<file path="src/rtl/scan_click_driver.sv">
// ----------------------------------------------------------------------------
// scan_click_driver
//   Initiator side of a 4-digit multiplexed 7-segment display. It scans the
//   four active-low anodes in the order an3, an2, an1, an0. Before each slot
//   it inserts a blank window. The source uses that window to present the
//   character for next_digit, and the code is decoded into seg. The block
//   also debounces a push-button into click_pulse and click_counter.
//
//   Optional build macro: SCAN_DIM_EN. It adds a 'dim' input. While dim is
//   high, the anode is lit only for the first half of each slot.
//
// Ports
//   clk, reset        : clock, synchronous active-high reset
//   click_raw         : asynchronous button level, active-high
//   char_in[5:0]      : character code for the digit about to be lit
//   dim               : (SCAN_DIM_EN only) half-duty anode drive
//   an3..an0          : anode strobes, active-low (an3 = leftmost)
//   next_digit[1:0]   : digit lit by the upcoming/current slot
//   click_counter[3:0]: message rotation position, 0..MSG_LAST
//   click_pulse       : one-cycle strobe per accepted press
//   seg[6:0]          : {a,b,c,d,e,f,g}, active-low
// ----------------------------------------------------------------------------
module scan_click_driver #(
   parameter int DIGIT_PERIOD    = 16,
   parameter int BLANK_CYCLES    = 4,
   parameter int DEBOUNCE_CYCLES = 8,
   parameter int MSG_LAST        = 14
) (
   input  logic       clk,
   input  logic       reset,
   input  logic       click_raw,
   input  logic [5:0] char_in,
`ifdef SCAN_DIM_EN
   input  logic       dim,
`endif
   output logic       an3,
   output logic       an2,
   output logic       an1,
   output logic       an0,
   output logic [1:0] next_digit,
   output logic [3:0] click_counter,
   output logic       click_pulse,
   output logic [6:0] seg
);

   localparam int CNT_MAX = (DIGIT_PERIOD > BLANK_CYCLES) ? DIGIT_PERIOD : BLANK_CYCLES;
   localparam int CW      = $clog2(CNT_MAX);
   localparam int DW      = $clog2(DEBOUNCE_CYCLES + 1);

   localparam logic [CW-1:0] BLANK_LAST = CW'(BLANK_CYCLES - 1);
   localparam logic [CW-1:0] ACT_LAST   = CW'(DIGIT_PERIOD - 1);
   localparam logic [DW-1:0] DEB_LAST   = DW'(DEBOUNCE_CYCLES - 1);
   localparam logic [3:0]    MSG_TOP    = 4'(MSG_LAST);

   typedef enum logic {BLANK, ACTIVE} state_t;

   state_t          state_q;
   logic [CW-1:0]   cnt_q;
   logic [1:0]      nd_q;
   logic [6:0]      seg_q, seg_d;
   logic [3:0]      an_q, an_d;
   logic            lit;

   logic [1:0]      sync_q;
   logic            deb_q;
   logic [DW-1:0]   dcnt_q;
   logic [3:0]      cc_q;
   logic            pulse_q;

   // ---------------------------------------------------------------- decoder
   function automatic logic [6:0] decode(input logic [5:0] c);
      logic [6:0] s;
      case (c)
         6'd0:  s = 7'b0000001;
         6'd1:  s = 7'b1001111;
         6'd2:  s = 7'b0010010;
         6'd3:  s = 7'b0000110;
         6'd4:  s = 7'b1001100;
         6'd5:  s = 7'b0100100;
         6'd6:  s = 7'b0100000;
         6'd7:  s = 7'b0001111;
         6'd8:  s = 7'b0000000;
         6'd9:  s = 7'b0000100;
         6'd10: s = 7'b0001000; // A
         6'd15: s = 7'b0111000; // F
         6'd16: s = 7'b0100000; // G
         6'd23: s = 7'b1101010; // N
         6'd25: s = 7'b0011000; // P
         6'd27: s = 7'b1111010; // R
         6'd28: s = 7'b0100100; // S
         6'd29: s = 7'b1110000; // T
         default: s = 7'h7F;    // space and undefined codes
      endcase
      return s;
   endfunction

   assign seg_d = decode(char_in);

`ifdef SCAN_DIM_EN
   assign lit = !dim || (cnt_q < CW'(DIGIT_PERIOD / 2));
`else
   assign lit = 1'b1;
`endif

   // The anodes are registered from the current state. They therefore lag
   // the state by one cycle. As a result, an anode falls one cycle after seg
   // is loaded, and it stays low for exactly DIGIT_PERIOD cycles.
   always_comb begin
      an_d = 4'hF;
      if (state_q == ACTIVE && lit) an_d[nd_q] = 1'b0;
   end

   // ------------------------------------------------------------- scan FSM
   always_ff @(posedge clk) begin
      if (reset) begin
         state_q <= BLANK;
         cnt_q   <= '0;
         nd_q    <= 2'd3;
         seg_q   <= 7'h7F;
         an_q    <= 4'hF;
      end else begin
         an_q <= an_d;
         case (state_q)
            BLANK: begin
               if (cnt_q == BLANK_LAST) begin
                  seg_q   <= seg_d;
                  cnt_q   <= '0;
                  state_q <= ACTIVE;
               end else begin
                  cnt_q <= cnt_q + 1'b1;
               end
            end
            ACTIVE: begin
               if (cnt_q == ACT_LAST) begin
                  nd_q    <= nd_q - 2'd1; // 3->2->1->0->3
                  cnt_q   <= '0;
                  state_q <= BLANK;
               end else begin
                  cnt_q <= cnt_q + 1'b1;
               end
            end
            default: state_q <= BLANK;
         endcase
      end
   end

   // ----------------------------------------------------------- button path
   always_ff @(posedge clk) begin
      if (reset) begin
         sync_q  <= 2'b00;
         deb_q   <= 1'b0;
         dcnt_q  <= '0;
         cc_q    <= 4'd0;
         pulse_q <= 1'b0;
      end else begin
         sync_q  <= {sync_q[0], click_raw};
         pulse_q <= 1'b0;
         if (sync_q[1] == deb_q) begin
            dcnt_q <= '0;
         end else if (dcnt_q == DEB_LAST) begin
            // The level has differed for DEBOUNCE_CYCLES cycles, so accept it.
            dcnt_q <= '0;
            deb_q  <= sync_q[1];
            if (sync_q[1]) begin
               pulse_q <= 1'b1;
               cc_q    <= (cc_q == MSG_TOP) ? 4'd0 : cc_q + 4'd1;
            end
         end else begin
            dcnt_q <= dcnt_q + 1'b1;
         end
      end
   end

   assign {an3, an2, an1, an0} = an_q;
   assign next_digit    = nd_q;
   assign seg           = seg_q;
   assign click_counter = cc_q;
   assign click_pulse   = pulse_q;

endmodule

</file>
<file path="config.mk">
export PLATFORM = ihp-sg13g2
export DESIGN_NAME = scan_click_driver
export DESIGN_NICKNAME = d
export VERILOG_FILES = /design/src/rtl/scan_click_driver.sv
export SDC_FILE = /design/constraint.sdc
export NUM_CORES = 1
export LEC_CHECK = 0
export BUFFER_PORTS_ARGS = -buffer_cell sg13g2_buf_4
export CAP_MARGIN = 20
export CORE_MARGIN = 24
export CORE_UTILIZATION = 52
export CTS_BUF_LIST = sg13g2_buf_2
export DETAILED_ROUTE_END_ITERATION = 7
export PLACE_DENSITY = 0.78
export SLEW_MARGIN = 20
export SYNTH_ARGS = -nofsm -noshare
export SYNTH_HDL_FRONTEND = slang
export SYNTH_SLANG_ARGS = --single-unit
</file>
<file path="constraint.sdc">
create_clock -name clk -period 1 [get_ports clk]
set_input_delay 0.15 -clock clk [delete_from_list [all_inputs] [get_ports clk]]
set_output_delay 0.15 -clock clk [all_outputs]
set_load 0.03 [all_outputs]
</file>
==> results of run 1 <==
==> worst paths after layout <==
check | endpoint | cells past startpoint
setup reg to reg | click_counter[2]$_SDFFE_PP0P_ | 6
setup / recovery | click_counter[2]$_SDFFE_PP0P_ | 6
hold / removal | sync_q[0]$_SDFF_PP0_ | 2
hold reg to reg | sync_q[1]$_SDFF_PP0_ | 1
==> worst max-delay path: cells and delay by family, from the launching register on <==
kind	cells	cell delay (ps)
buffers and inverters	1	140
flip-flops	1	190
AO/OA/AOI/OAI	2	210
AND/OR/NAND/NOR	3	330
==> flip-flops by register name, summed over array words and instances (netlist names) <==
| name | cells |
|---|---|
| state_q | 1 |
| deb_q | 1 |
| next_digit | 2 |
| cnt_q | 4 |
| an_q | 4 |
| sync_q | 2 |
| click_pulse | 1 |
| click_counter | 4 |
| seg | 7 |
| dcnt_q | 4 |
==> cell families (layout without fill, tap and decap cells) <==
| group | after synthesis | in the layout |
|---|---|---|
| compound gates | 45 | 45 |
| other cells | 1 | 30 |
| mux | 1 | 1 |
| buf+inv | 26 | 77 |
| simple gates | 81 | 81 |
| xor+xnor | 9 | 9 |
| flops | 30 | 30 |
==> placed cells by master (no fill, tap or decap), types with 10 or more instances in the layout <==
| cell | n |
|---|---|
| nor2b_1 | 11 |
| nand2_1 | 10 |
| buf_2 | 13 |
| o21ai_1 | 18 |
| dfrbpq_1 | 28 |
| tiehi | 30 |
| a22oi_1 | 12 |
| a21oi_1 | 12 |
| buf_4 | 28 |
| inv_1 | 16 |
| nor2_1 | 18 |
| buf_1 | 19 |
==> final cells by class <==
class	instances	area share
Sequential cell	30	0.388
Multi-Input combinational cell	136	0.351
Timing Repair Buffer	52	0.159
Tie cell	30	0.0573
Clock buffer	9	0.0215
Inverter	14	0.0201
Clock inverter	2	0.00287
==> metal layers <==
metal | wire length [microns] | vias to the layer above | global-route usage
Metal5 | 0 | - | 0
Metal4 | 63 | 0 | 0
Metal3 | 2030 | 14 | 0.0668
Metal2 | 3030 | 591 | 0.127
Metal1 | - | 803 | -
==> stage by stage <==
step / cells / hold WS [ps] / power, mW
6_report: 273 / 73.3 / 2.26
5_1_grt: 273 / 38.4 / 2.35
4_1_cts: 269 / 60.5 / 2.26
3_5_place_dp: 258 / 251 / 1.83
3_3_place_gp: 258 / 248 / 1.82
2_1_floorplan: 222 / 240 / 1.75
==> power by group through the flow <==
| stage | clock network, mW | logic [mW] | registers (mW) |
|---|---|---|---|
| after detailed placement | 0 | 0.217 | 1.61 |
| final | 0.443 | 0.223 | 1.59 |
| after global routing | 0.511 | 0.249 | 1.59 |
| after CTS | 0.456 | 0.217 | 1.59 |
| after floorplan | 0 | 0.134 | 1.62 |
| after global placement | 0 | 0.212 | 1.61 |
==> timing repair <==
| item | in CTS | in global routing |
|---|---|---|
| setup buffers | 0 | 4 |
| hold endpoints to repair | 0 | 0 |
| gates resized for setup | 0 | 6 |
| endpoints found under the setup margin | 0 | 11 |
==> impl_metrics.yaml, run 1 <==
timing:
  post-route-worst-setup-slack_ps: 4.66
  rsz0062_at_grt: "yes"
  tightest_slew_ps: 202
  slew_headroom: 0.919
  finalSetupViolations: 0
  period_share: 0.995
  max_freq_ghz: 1.00
  drv_fanout: 0
  skew_ps: 5.58
  tns_ps: 0
  fin_crit_ps: 995
  finalHoldViolations: 0
  slew_viol_final: 0
floorplan:
  die_x_microns: 123
  die_h_microns: 123
  start_util: 0.546
  num_rows: 19
  tap_cells: 0
  die-area_sq_mm: 0.0152
  core_sq_mm: 0.00541
  ios: 27
logic_synthesis:
  synth_compound_area_frac: 0.150
  synth_warnings: 1
  synth_commonest_cells: "30 x dfrbpq_1, 20 x nor2_1, 18 x o21ai_1"
  yosysUniqueCellTypes: 27
  synth-simple-area-share: 0.245
  netlist_area_sq_mm: 0.00295
  syn-instance-count: 193
  synth_most_common_cell: "dfrbpq_1"
  synth-main-ff-cell: "dfrbpq_1"
  avgSynthCellArea_sq_um: 15.3
  synth-seq-cells: 30
  yosys.area.top_type: "dfrbpq_1"
  synth_comb_area_leader: "simple AND/OR/NAND/NOR gates"
  ys_top_cells_by_area: "dfrbpq_1 50%, o21ai_1 5.5%, nor2_1 4.9%, a22oi_1 4.4%, a21oi_1 3.7%"
  ys_seq_area_frac: 0.498
  synth-xor-area-share: 0.0442
  synthMuxAreaShare: 0.00614
  synth_top_area_share: 0.498
global_route:
  globalRoute.totalOverflow: 0
  grt_pass1_vias: 1373
  gr-usage-all-layers: 0.0467
  grt_max_degree: 9
  antenna_found_initial: 0
  grt_pass1_wl_mm: 8.09
cells_and_area:
  nFillCells: 261
  fin_util: 0.702
  final_cell_area_sq_mm: 0.00380
  syn2layout_area_growth_pct: 28.6
  diodes: 0
  drive_gt1_frac: 0.183
  regArea_sq_mm: 0.00147
  multi_input_area_sq_mm: 0.00133
  nets: 282
setup_path:
  worst-r2r-setup-slack_ps: 5
  cp-startpoint: "dcnt_q[0]$_SDFF_PP0_"
  endpoint_kind: "flop"
  cp_max_fo: 6
  cp_cell_sequence: "nand3_1 -> nor4_2 -> buf_2 -> nand2_1 -> o21ai_1 -> a21oi_1"
  cpPeakStageDelay_ps: 190
  reg2reg_from: "dcnt_q[0]$_SDFF_PP0_"
  cp.required_ps: 1100
  cp.arrival_ps: 1100
  slowest_stage: "dfrbpq_2"
  crit_type: "reg2reg"
  startpoint_type: "flop"
detailed_routing:
  first_iter_violations: 50
  wl_per_cell_microns: 18.8
  ant_nets: 0
  drc: 0
  firstDrtPassIters: 4
  wirelength_mm: 5.13
  routed-via-count: 1408
  avgViaCountPerCell: 5.16
pwr:
  p_leak_nw: 120
  max-vdd-ir-drop_v: 0.00298
  p_per_area_mw_per_mm2: 594
  combPwrFrac: 0.099
  clkPwrFrac: 0.196
  p_sw_frac: 0.176
  internal-power_mw: 1.86
  netSwitchingPower_uw: 397
  pwr-share-seq: 0.705
place:
  dp_hpwl_mm: 3.97
  place_area_sq_mm: 0.00365
  gp_congestion: 0.496
  io_buffers: 26
  pre_cts_ws_ps: 26.6
cts:
  clk_pin_slew_ps: 50
  cts_tree: "done"
  cts_root_buf: "buf_2"
  cts_sinks: 30
  cts_buffer_depth: 2
  htree_levels: 3
  numCtsBuffers: 9
  postCtsHoldBufs: 0
  clk_latency_ps: 230
run_status:
  outcome: "finished, final reports clean"
flow_run:
  cap_viol_max_count: 0
worst_hold_path:
  hp-class: "in2reg"
  hold_path_startpoint: "click_raw"
No activity file was read; power rests on OpenSTA's default activity.
==> inputs of run 2 (changes only) <==
--- a/config.mk
+++ b/config.mk
@@ -5,13 +5,14 @@
 export SDC_FILE = /design/constraint.sdc
 export NUM_CORES = 1
 export LEC_CHECK = 0
+export ABC_AREA = 1
 export BUFFER_PORTS_ARGS = -buffer_cell sg13g2_buf_4
 export CAP_MARGIN = 20
 export CORE_MARGIN = 24
 export CORE_UTILIZATION = 52
 export CTS_BUF_LIST = sg13g2_buf_2
 export DETAILED_ROUTE_END_ITERATION = 7
-export PLACE_DENSITY = 0.78
+export PLACE_DENSITY = 0.79
 export SLEW_MARGIN = 20
 export SYNTH_ARGS = -nofsm -noshare
 export SYNTH_HDL_FRONTEND = slang
==> run 2 against run 1 <==
Against the previous run:
- combinational power decreased by 30%
- register-to-register slack improved by 70 ps
- count of clock-buffer cells in the layout unchanged
- routed wire length decreased by 6.9%
- synthesized cell count increased by 0.52%
- non-clock buffer count decreased by 22
==> impl_metrics.yaml, run 2 <==
run_status:
  outcome: "finished, final reports clean"
setup_path:
  cpPeakStageDelay_ps: 210
  startpoint_type: "flop"
  crit_type: "reg2reg"
  cp_cell_sequence: "nand2_2 -> inv_2 -> nand3_1 -> nor2b_2 -> buf_1 -> o21ai_1 -> nor2b_1"
  critPathTopFamily: "simple AND/OR/NAND/NOR gates"
  reg2reg_depth: 7
  cp_max_fo: 7
  cp_num_buf_inv: 2
  cp.required_ps: 1120
  path_depth: 7
  cp.arrival_ps: 1040
  endpoint_kind: "flop"
  slowest_stage: "dfrbpq_1"
worst_hold_path:
  whs_path_depth: 2
  hp-class: "in2reg"
floorplan:
  num_rows: 18
  tap_cells: 0
  core_sq_mm: 0.00503
  ios: 27
  start_util: 0.566
  die-area_sq_mm: 0.0149
  die_x_microns: 122
  die_h_microns: 122
timing:
  finalSetupViolations: 0
  drv_fanout: 0
  rsz0062_at_grt: "yes"
  hold_slack_ps: 69.0
  finalHoldViolations: 0
  tightest_slew_ps: 155
  slew_viol_final: 0
  skew_ps: 10.6
  period_share: 0.924
  slew_headroom: 0.938
  fin_crit_ps: 924
  max_freq_ghz: 1.08
detailed_routing:
  avgViaCountPerCell: 5.14
  first_iter_violations: 40
  ant_nets: 0
  routed-via-count: 1342
  wirelength_mm: 4.78
  wl_per_cell_microns: 18.3
  drc: 0
  firstDrtPassIters: 4
cells_and_area:
  multi_input_area_sq_mm: 0.00119
  syn2layout_area_growth_pct: 23.3
  nets: 270
  mostFrequentLayoutCells: "32 x nand2_1, 30 x dfrbpq_1, 30 x tiehi"
  final_cells: 261
  drive_gt1_frac: 0.192
  regArea_sq_mm: 0.00147
  nFillCells: 258
  layout_commonest_cell: "nand2_1"
  diodes: 0
  largest_reg_flops: 7
  fin_util: 0.698
cts:
  numCtsBuffers: 9
  htree_levels: 3
  cts_tree: "done"
  clk_pin_slew_ps: 50
  postCtsHoldBufs: 0
  clk_latency_ps: 240
  cts_sinks: 30
  cts_buffer_depth: 2
  cts_root_buf: "buf_2"
pwr:
  p_leak_nw: 108
  power.total_mw: 2.18
  p_per_area_mw_per_mm2: 620
  max-vdd-ir-drop_v: 0.00532
logic_synthesis:
  synthMuxAreaShare: 0
  yosysUniqueCellTypes: 23
  synth_most_common_cell: "nand2_1"
  synth_compound_area_frac: 0.113
  synth-xor-area-share: 0.00510
  ys_top_cells_by_area: "dfrbpq_1 52%, nand2_1 8.7%, nor2_1 7.4%, nand3_1 6.7%, a21oi_1 6.1%"
  synth_commonest_cells: "34 x nand2_1, 30 x dfrbpq_1, 29 x nor2_1"
  synth-simple-area-share: 0.297
  synth-seq-cells: 30
  avgSynthCellArea_sq_um: 14.7
  syn-instance-count: 194
  synth_top_area_share: 0.517
  synth_comb_area_leader: "simple AND/OR/NAND/NOR gates"
  synth_warnings: 1
  yosys.area.top_type: "dfrbpq_1"
  ys_seq_area_frac: 0.517
  netlist_area_sq_mm: 0.00284
  synth-main-ff-cell: "dfrbpq_1"
place:
  dp_hpwl_mm: 3.88
  gp_congestion: 0.474
  io_buffers: 26
  place_inst: 249
global_route:
  globalRoute.totalOverflow: 0
  gr-usage-all-layers: 0.0479
  grt_pass1_wl_mm: 7.76
  antenna_found_initial: 0
  grt_pass1_vias: 1351
  grt_max_degree: 9
flow_run:
  cap_viol_max_count: 0
-- run 2: cell count changes in the layout (fill, tap and decap cells not counted), sizes merged, moves of 9 or more --
cell | before | now
nand3 | 8 | 21
nor2 | 20 | 31
buf | 61 | 39
inv | 16 | 25
a22oi | 12 | 0
nand2 | 10 | 36
-- run 2: timing repair --
action,in CTS,in global routing
setup buffers,0,1
gates resized for setup,0,2
setup endpoints to repair,0,3
-- run 2: final timing paths --
| check | from | endpoint | slack (ps) |
|---|---|---|---|
| worst max-delay path | dcnt_q[0]$_SDFF_PP0_ | click_counter[0]$_SDFFE_PP0P_ | 80 |
| worst min-delay path | click_raw | sync_q[0]$_SDFF_PP0_ | 70 |
| worst max register to register | dcnt_q[0]$_SDFF_PP0_ | click_counter[0]$_SDFFE_PP0P_ | 80 |
| worst min register to register | sync_q[0]$_SDFF_PP0_ | sync_q[1]$_SDFF_PP0_ | 270 |
-- run 2: metal layers --
layer	routed length, microns	GRT usage	vias to the layer above
Metal3	2270	0.0788	14
Metal1	-	-	752
Metal4	63	0	0
Metal5	0	0	-
Metal2	2450	0.117	576
-- run 2: worst reg2reg max path, delay by kind of cell (launching register included) --
family	cells	stage delay, ps
AO/OA/AOI/OAI	1	60
AND/OR/NAND/NOR	4	400
buffers and inverters	2	150
flip-flops	1	210
-- run 2: logic make-up after synthesis --
kind of cell	Yosys count
compound gates	34
simple gates	102
other cells	1
flops	30
xor+xnor	1
buf+inv	26
-- run 2: per-stage QoR --
step | setup slack [ps] | TNS (ps) | instance area (sq um)
final | 75.5 | 0 | 3510
after global routing | -6.82 | -7.57 | 3510
after CTS | 76.5 | 0 | 3490
after detailed placement | 84.9 | 0 | 3400
after global placement | 93.9 | 0 | 3400
after floorplan | 177 | 0 | 3060
-- run 2: layout make-up --
class / count / area share
Clock inverter: 2 / 0.00310
Sequential cell: 30 / 0.419
Inverter: 23 / 0.0377
Tie cell: 30 / 0.0620
Clock buffer: 9 / 0.0233
Timing Repair Buffer: 30 / 0.116
Multi-Input combinational cell: 137 / 0.339
-- run 2: power by group --
part / switching, mW / internal, mW
clock network: 0.263 / 0.182
registers: 0.00941 / 1.57
logic: 0.0994 / 0.0570
==> inputs of run 3 (changes only) <==
--- a/config.mk
+++ b/config.mk
@@ -6,13 +6,13 @@
 export NUM_CORES = 1
 export LEC_CHECK = 0
 export ABC_AREA = 1
-export BUFFER_PORTS_ARGS = -buffer_cell sg13g2_buf_4
 export CAP_MARGIN = 20
 export CORE_MARGIN = 24
-export CORE_UTILIZATION = 52
+export CORE_UTILIZATION = 63
 export CTS_BUF_LIST = sg13g2_buf_2
 export DETAILED_ROUTE_END_ITERATION = 7
-export PLACE_DENSITY = 0.79
+export DONT_BUFFER_PORTS = 1
+export PLACE_DENSITY = 0.83
 export SLEW_MARGIN = 20
 export SYNTH_ARGS = -nofsm -noshare
 export SYNTH_HDL_FRONTEND = slang
==> constraint.sdc (replaced) <==
create_clock -name clk -period 0.9 [get_ports clk]
set_input_delay 0.135 -clock clk [delete_from_list [all_inputs] [get_ports clk]]
set_output_delay 0.135 -clock clk [all_outputs]
set_load 0.03 [all_outputs]
==> run 3 against run 2 <==
Against the previous run:
- the run now ends with setup timing unresolved
- clock power rose by 9.0%
- fmax rose by 1.9%
- cell area fell by 5.2%
- via count rose by 4.3%
- count of clock-buffer cells in the layout did not move
- non-clock buffer count fell by 8
- hold slack got worse by 26 ps
- power rose by 9.6%
- setup slack got worse by 83 ps
- first-iteration DRC count rose by 150%
- clock skew fell by 4.3 ps
- critical path depth did not move
==> impl_metrics.yaml, run 3 (synthesized netlist as in run 2, its figures left out) <==
cts:
  cts_sinks: 30
  cts_buffer_depth: 2
  cts_tree: "done"
  clk_latency_ps: 230
  cts_root_buf: "buf_2"
  numCtsBuffers: 9
  clk_pin_slew_ps: 50
  htree_levels: 3
worst_hold_path:
  hp-class: "in2reg"
  hold_path_startpoint: "char_in[4]"
  whs_path_depth: 2
  hold_path_end: "seg[5]$_SDFFE_PP1P_"
setup_path:
  cpPeakStageDelay_ps: 200
  cp_max_fo: 7
  crit_type: "reg2reg"
  slowest_stage: "dfrbpq_2"
  cp.required_ps: 1000
  cp_num_buf_inv: 2
  critPathTopFamily: "simple AND/OR/NAND/NOR gates"
  reg2reg_depth: 7
  endpoint_kind: "flop"
  startpoint_type: "flop"
  cp_cell_sequence: "nand2_2 -> inv_2 -> nand3_1 -> nor2b_2 -> buf_1 -> a21oi_2 -> nor3_2"
  reg2reg_from: "dcnt_q[0]$_SDFF_PP0_"
  worst-r2r-setup-slack_ps: -7
  worstReg2RegEnd: "click_counter[1]$_SDFFE_PP0P_"
  cp.arrival_ps: 1010
cells_and_area:
  regArea_sq_mm: 0.00148
  nets: 262
  final_cells: 253
  syn2layout_area_growth_pct: 16.9
  nFillCells: 193
  multi_input_area_sq_mm: 0.00122
  mostFrequentLayoutCells: "31 x nand2_1, 30 x tiehi, 26 x nor2_1"
  fin_util: 0.770
  layout_commonest_cell: "nand2_1"
  diodes: 0
  largest_reg_flops: 7
  drive_gt1_frac: 0.154
floorplan:
  start_util: 0.659
  die_x_microns: 115
  ios: 27
  core_sq_mm: 0.00432
  die-area_sq_mm: 0.0133
  die_h_microns: 115
  tap_cells: 0
  num_rows: 17
run_status:
  violations: "setup timing"
  outcome: "finished with violations"
place:
  io_buffers: 0
  pre_cts_ws_ps: -19.9
  gp_congestion: 0.496
  dp_hpwl_mm: 3.88
  place_inst: 231
timing:
  hold_slack_ps: 43.4
  tightest_slew_ps: 190
  rsz0062_at_grt: "yes"
  fin_crit_ps: 907
  period_share: 1.01
  skew_ps: 6.35
  slew_viol_final: 0
  drv_fanout: 0
  post-route-worst-setup-slack_ps: -7.24
  finalSetupViolations: 1
  max_freq_ghz: 1.10
  slew_headroom: 0.924
  finalHoldViolations: 0
global_route:
  grt_pass1_vias: 1363
  globalRoute.totalOverflow: 0
  antenna_found_initial: 0
  grt_pass1_wl_mm: 8.18
  gr-usage-all-layers: 0.0546
  grt_max_degree: 11
detailed_routing:
  wirelength_metal2_mm: 2.67
  routed-via-count: 1400
  firstDrtPassIters: 4
  wirelength_mm: 5.02
  avgViaCountPerCell: 5.53
  wl_metal4_microns: 180
  first_iter_violations: 99
  wl_metal3_mm: 2.17
  ant_nets: 0
  wl_per_cell_microns: 19.8
  drc: 0
pwr:
  p_per_area_mw_per_mm2: 718
  p_leak_nw: 76.8
  max-vdd-ir-drop_v: 0.0183
flow_run:
  cap_viol_max_count: 0
-- run 3: area by class of cell --
cell class              count  area share
inverters                  23      0.0409
repair buffers             22      0.0546
clock buffers               9      0.0245
multi-input cells         137       0.367
clock inverters             2     0.00327
tie cells                  30      0.0655
flip-flops and latches     30       0.445
-- run 3: stage by stage --
stage          area (sq um)  power, mW  TNS [ps]
6_report               3330       2.39     -7.24
5_1_grt                3330       2.48      -749
4_1_cts                3220       2.39     -2.32
3_5_place_dp           3080       1.90     -49.8
3_3_place_gp           3080       1.89         0
2_1_floorplan          3060       1.89         0
-- run 3: where the power goes --
group	internal, mW	switching (mW)
Clock	0.202	0.284
Sequential	1.74	0.0155
Combinational	0.0491	0.0925
Total	2.00	0.392
-- run 3: layer usage --
| layer | global-route usage | share of wire | vias up |
|---|---|---|---|
| Metal2 | 0.141 | 0.53 | 613 |
| Metal5 | 0 | 0 | - |
| Metal4 | 0.000343 | 0.036 | 0 |
| Metal3 | 0.0836 | 0.43 | 47 |
| Metal1 | - | - | 740 |
-- run 3: worst max path at each step --
stage | startpoint | endpoint | slack (ps) | cells past startpoint
after floorplan | click_counter[1]$_SDFFE_PP0P_ | click_counter[1]$_SDFFE_PP0P_ | 80 | 5
after global placement | cnt_q[0]$_SDFF_PP0_ | seg[1]$_SDFFE_PP1P_ | 40 | 5
after detailed placement | cnt_q[0]$_SDFF_PP0_ | seg[2]$_SDFFE_PP1P_ | -20 | 6
after CTS | cnt_q[0]$_SDFF_PP0_ | seg[2]$_SDFFE_PP1P_ | -2 | 6
after global routing | dcnt_q[0]$_SDFF_PP0_ | click_counter[1]$_SDFFE_PP0P_ | -100 | 7
final | dcnt_q[0]$_SDFF_PP0_ | click_counter[1]$_SDFFE_PP0P_ | -7 | 7
-- run 3: timing repair --
| action | 4_1_cts | 5_1_grt |
|---|---|---|
| setup buffers | 1 | 7 |
| setup endpoints to repair | 8 | 14 |
| hold buffers | 2 | 0 |
| resized for setup | 3 | 15 |
| hold endpoints to repair | 10 | 0 |
| pin swaps | 0 | 7 |
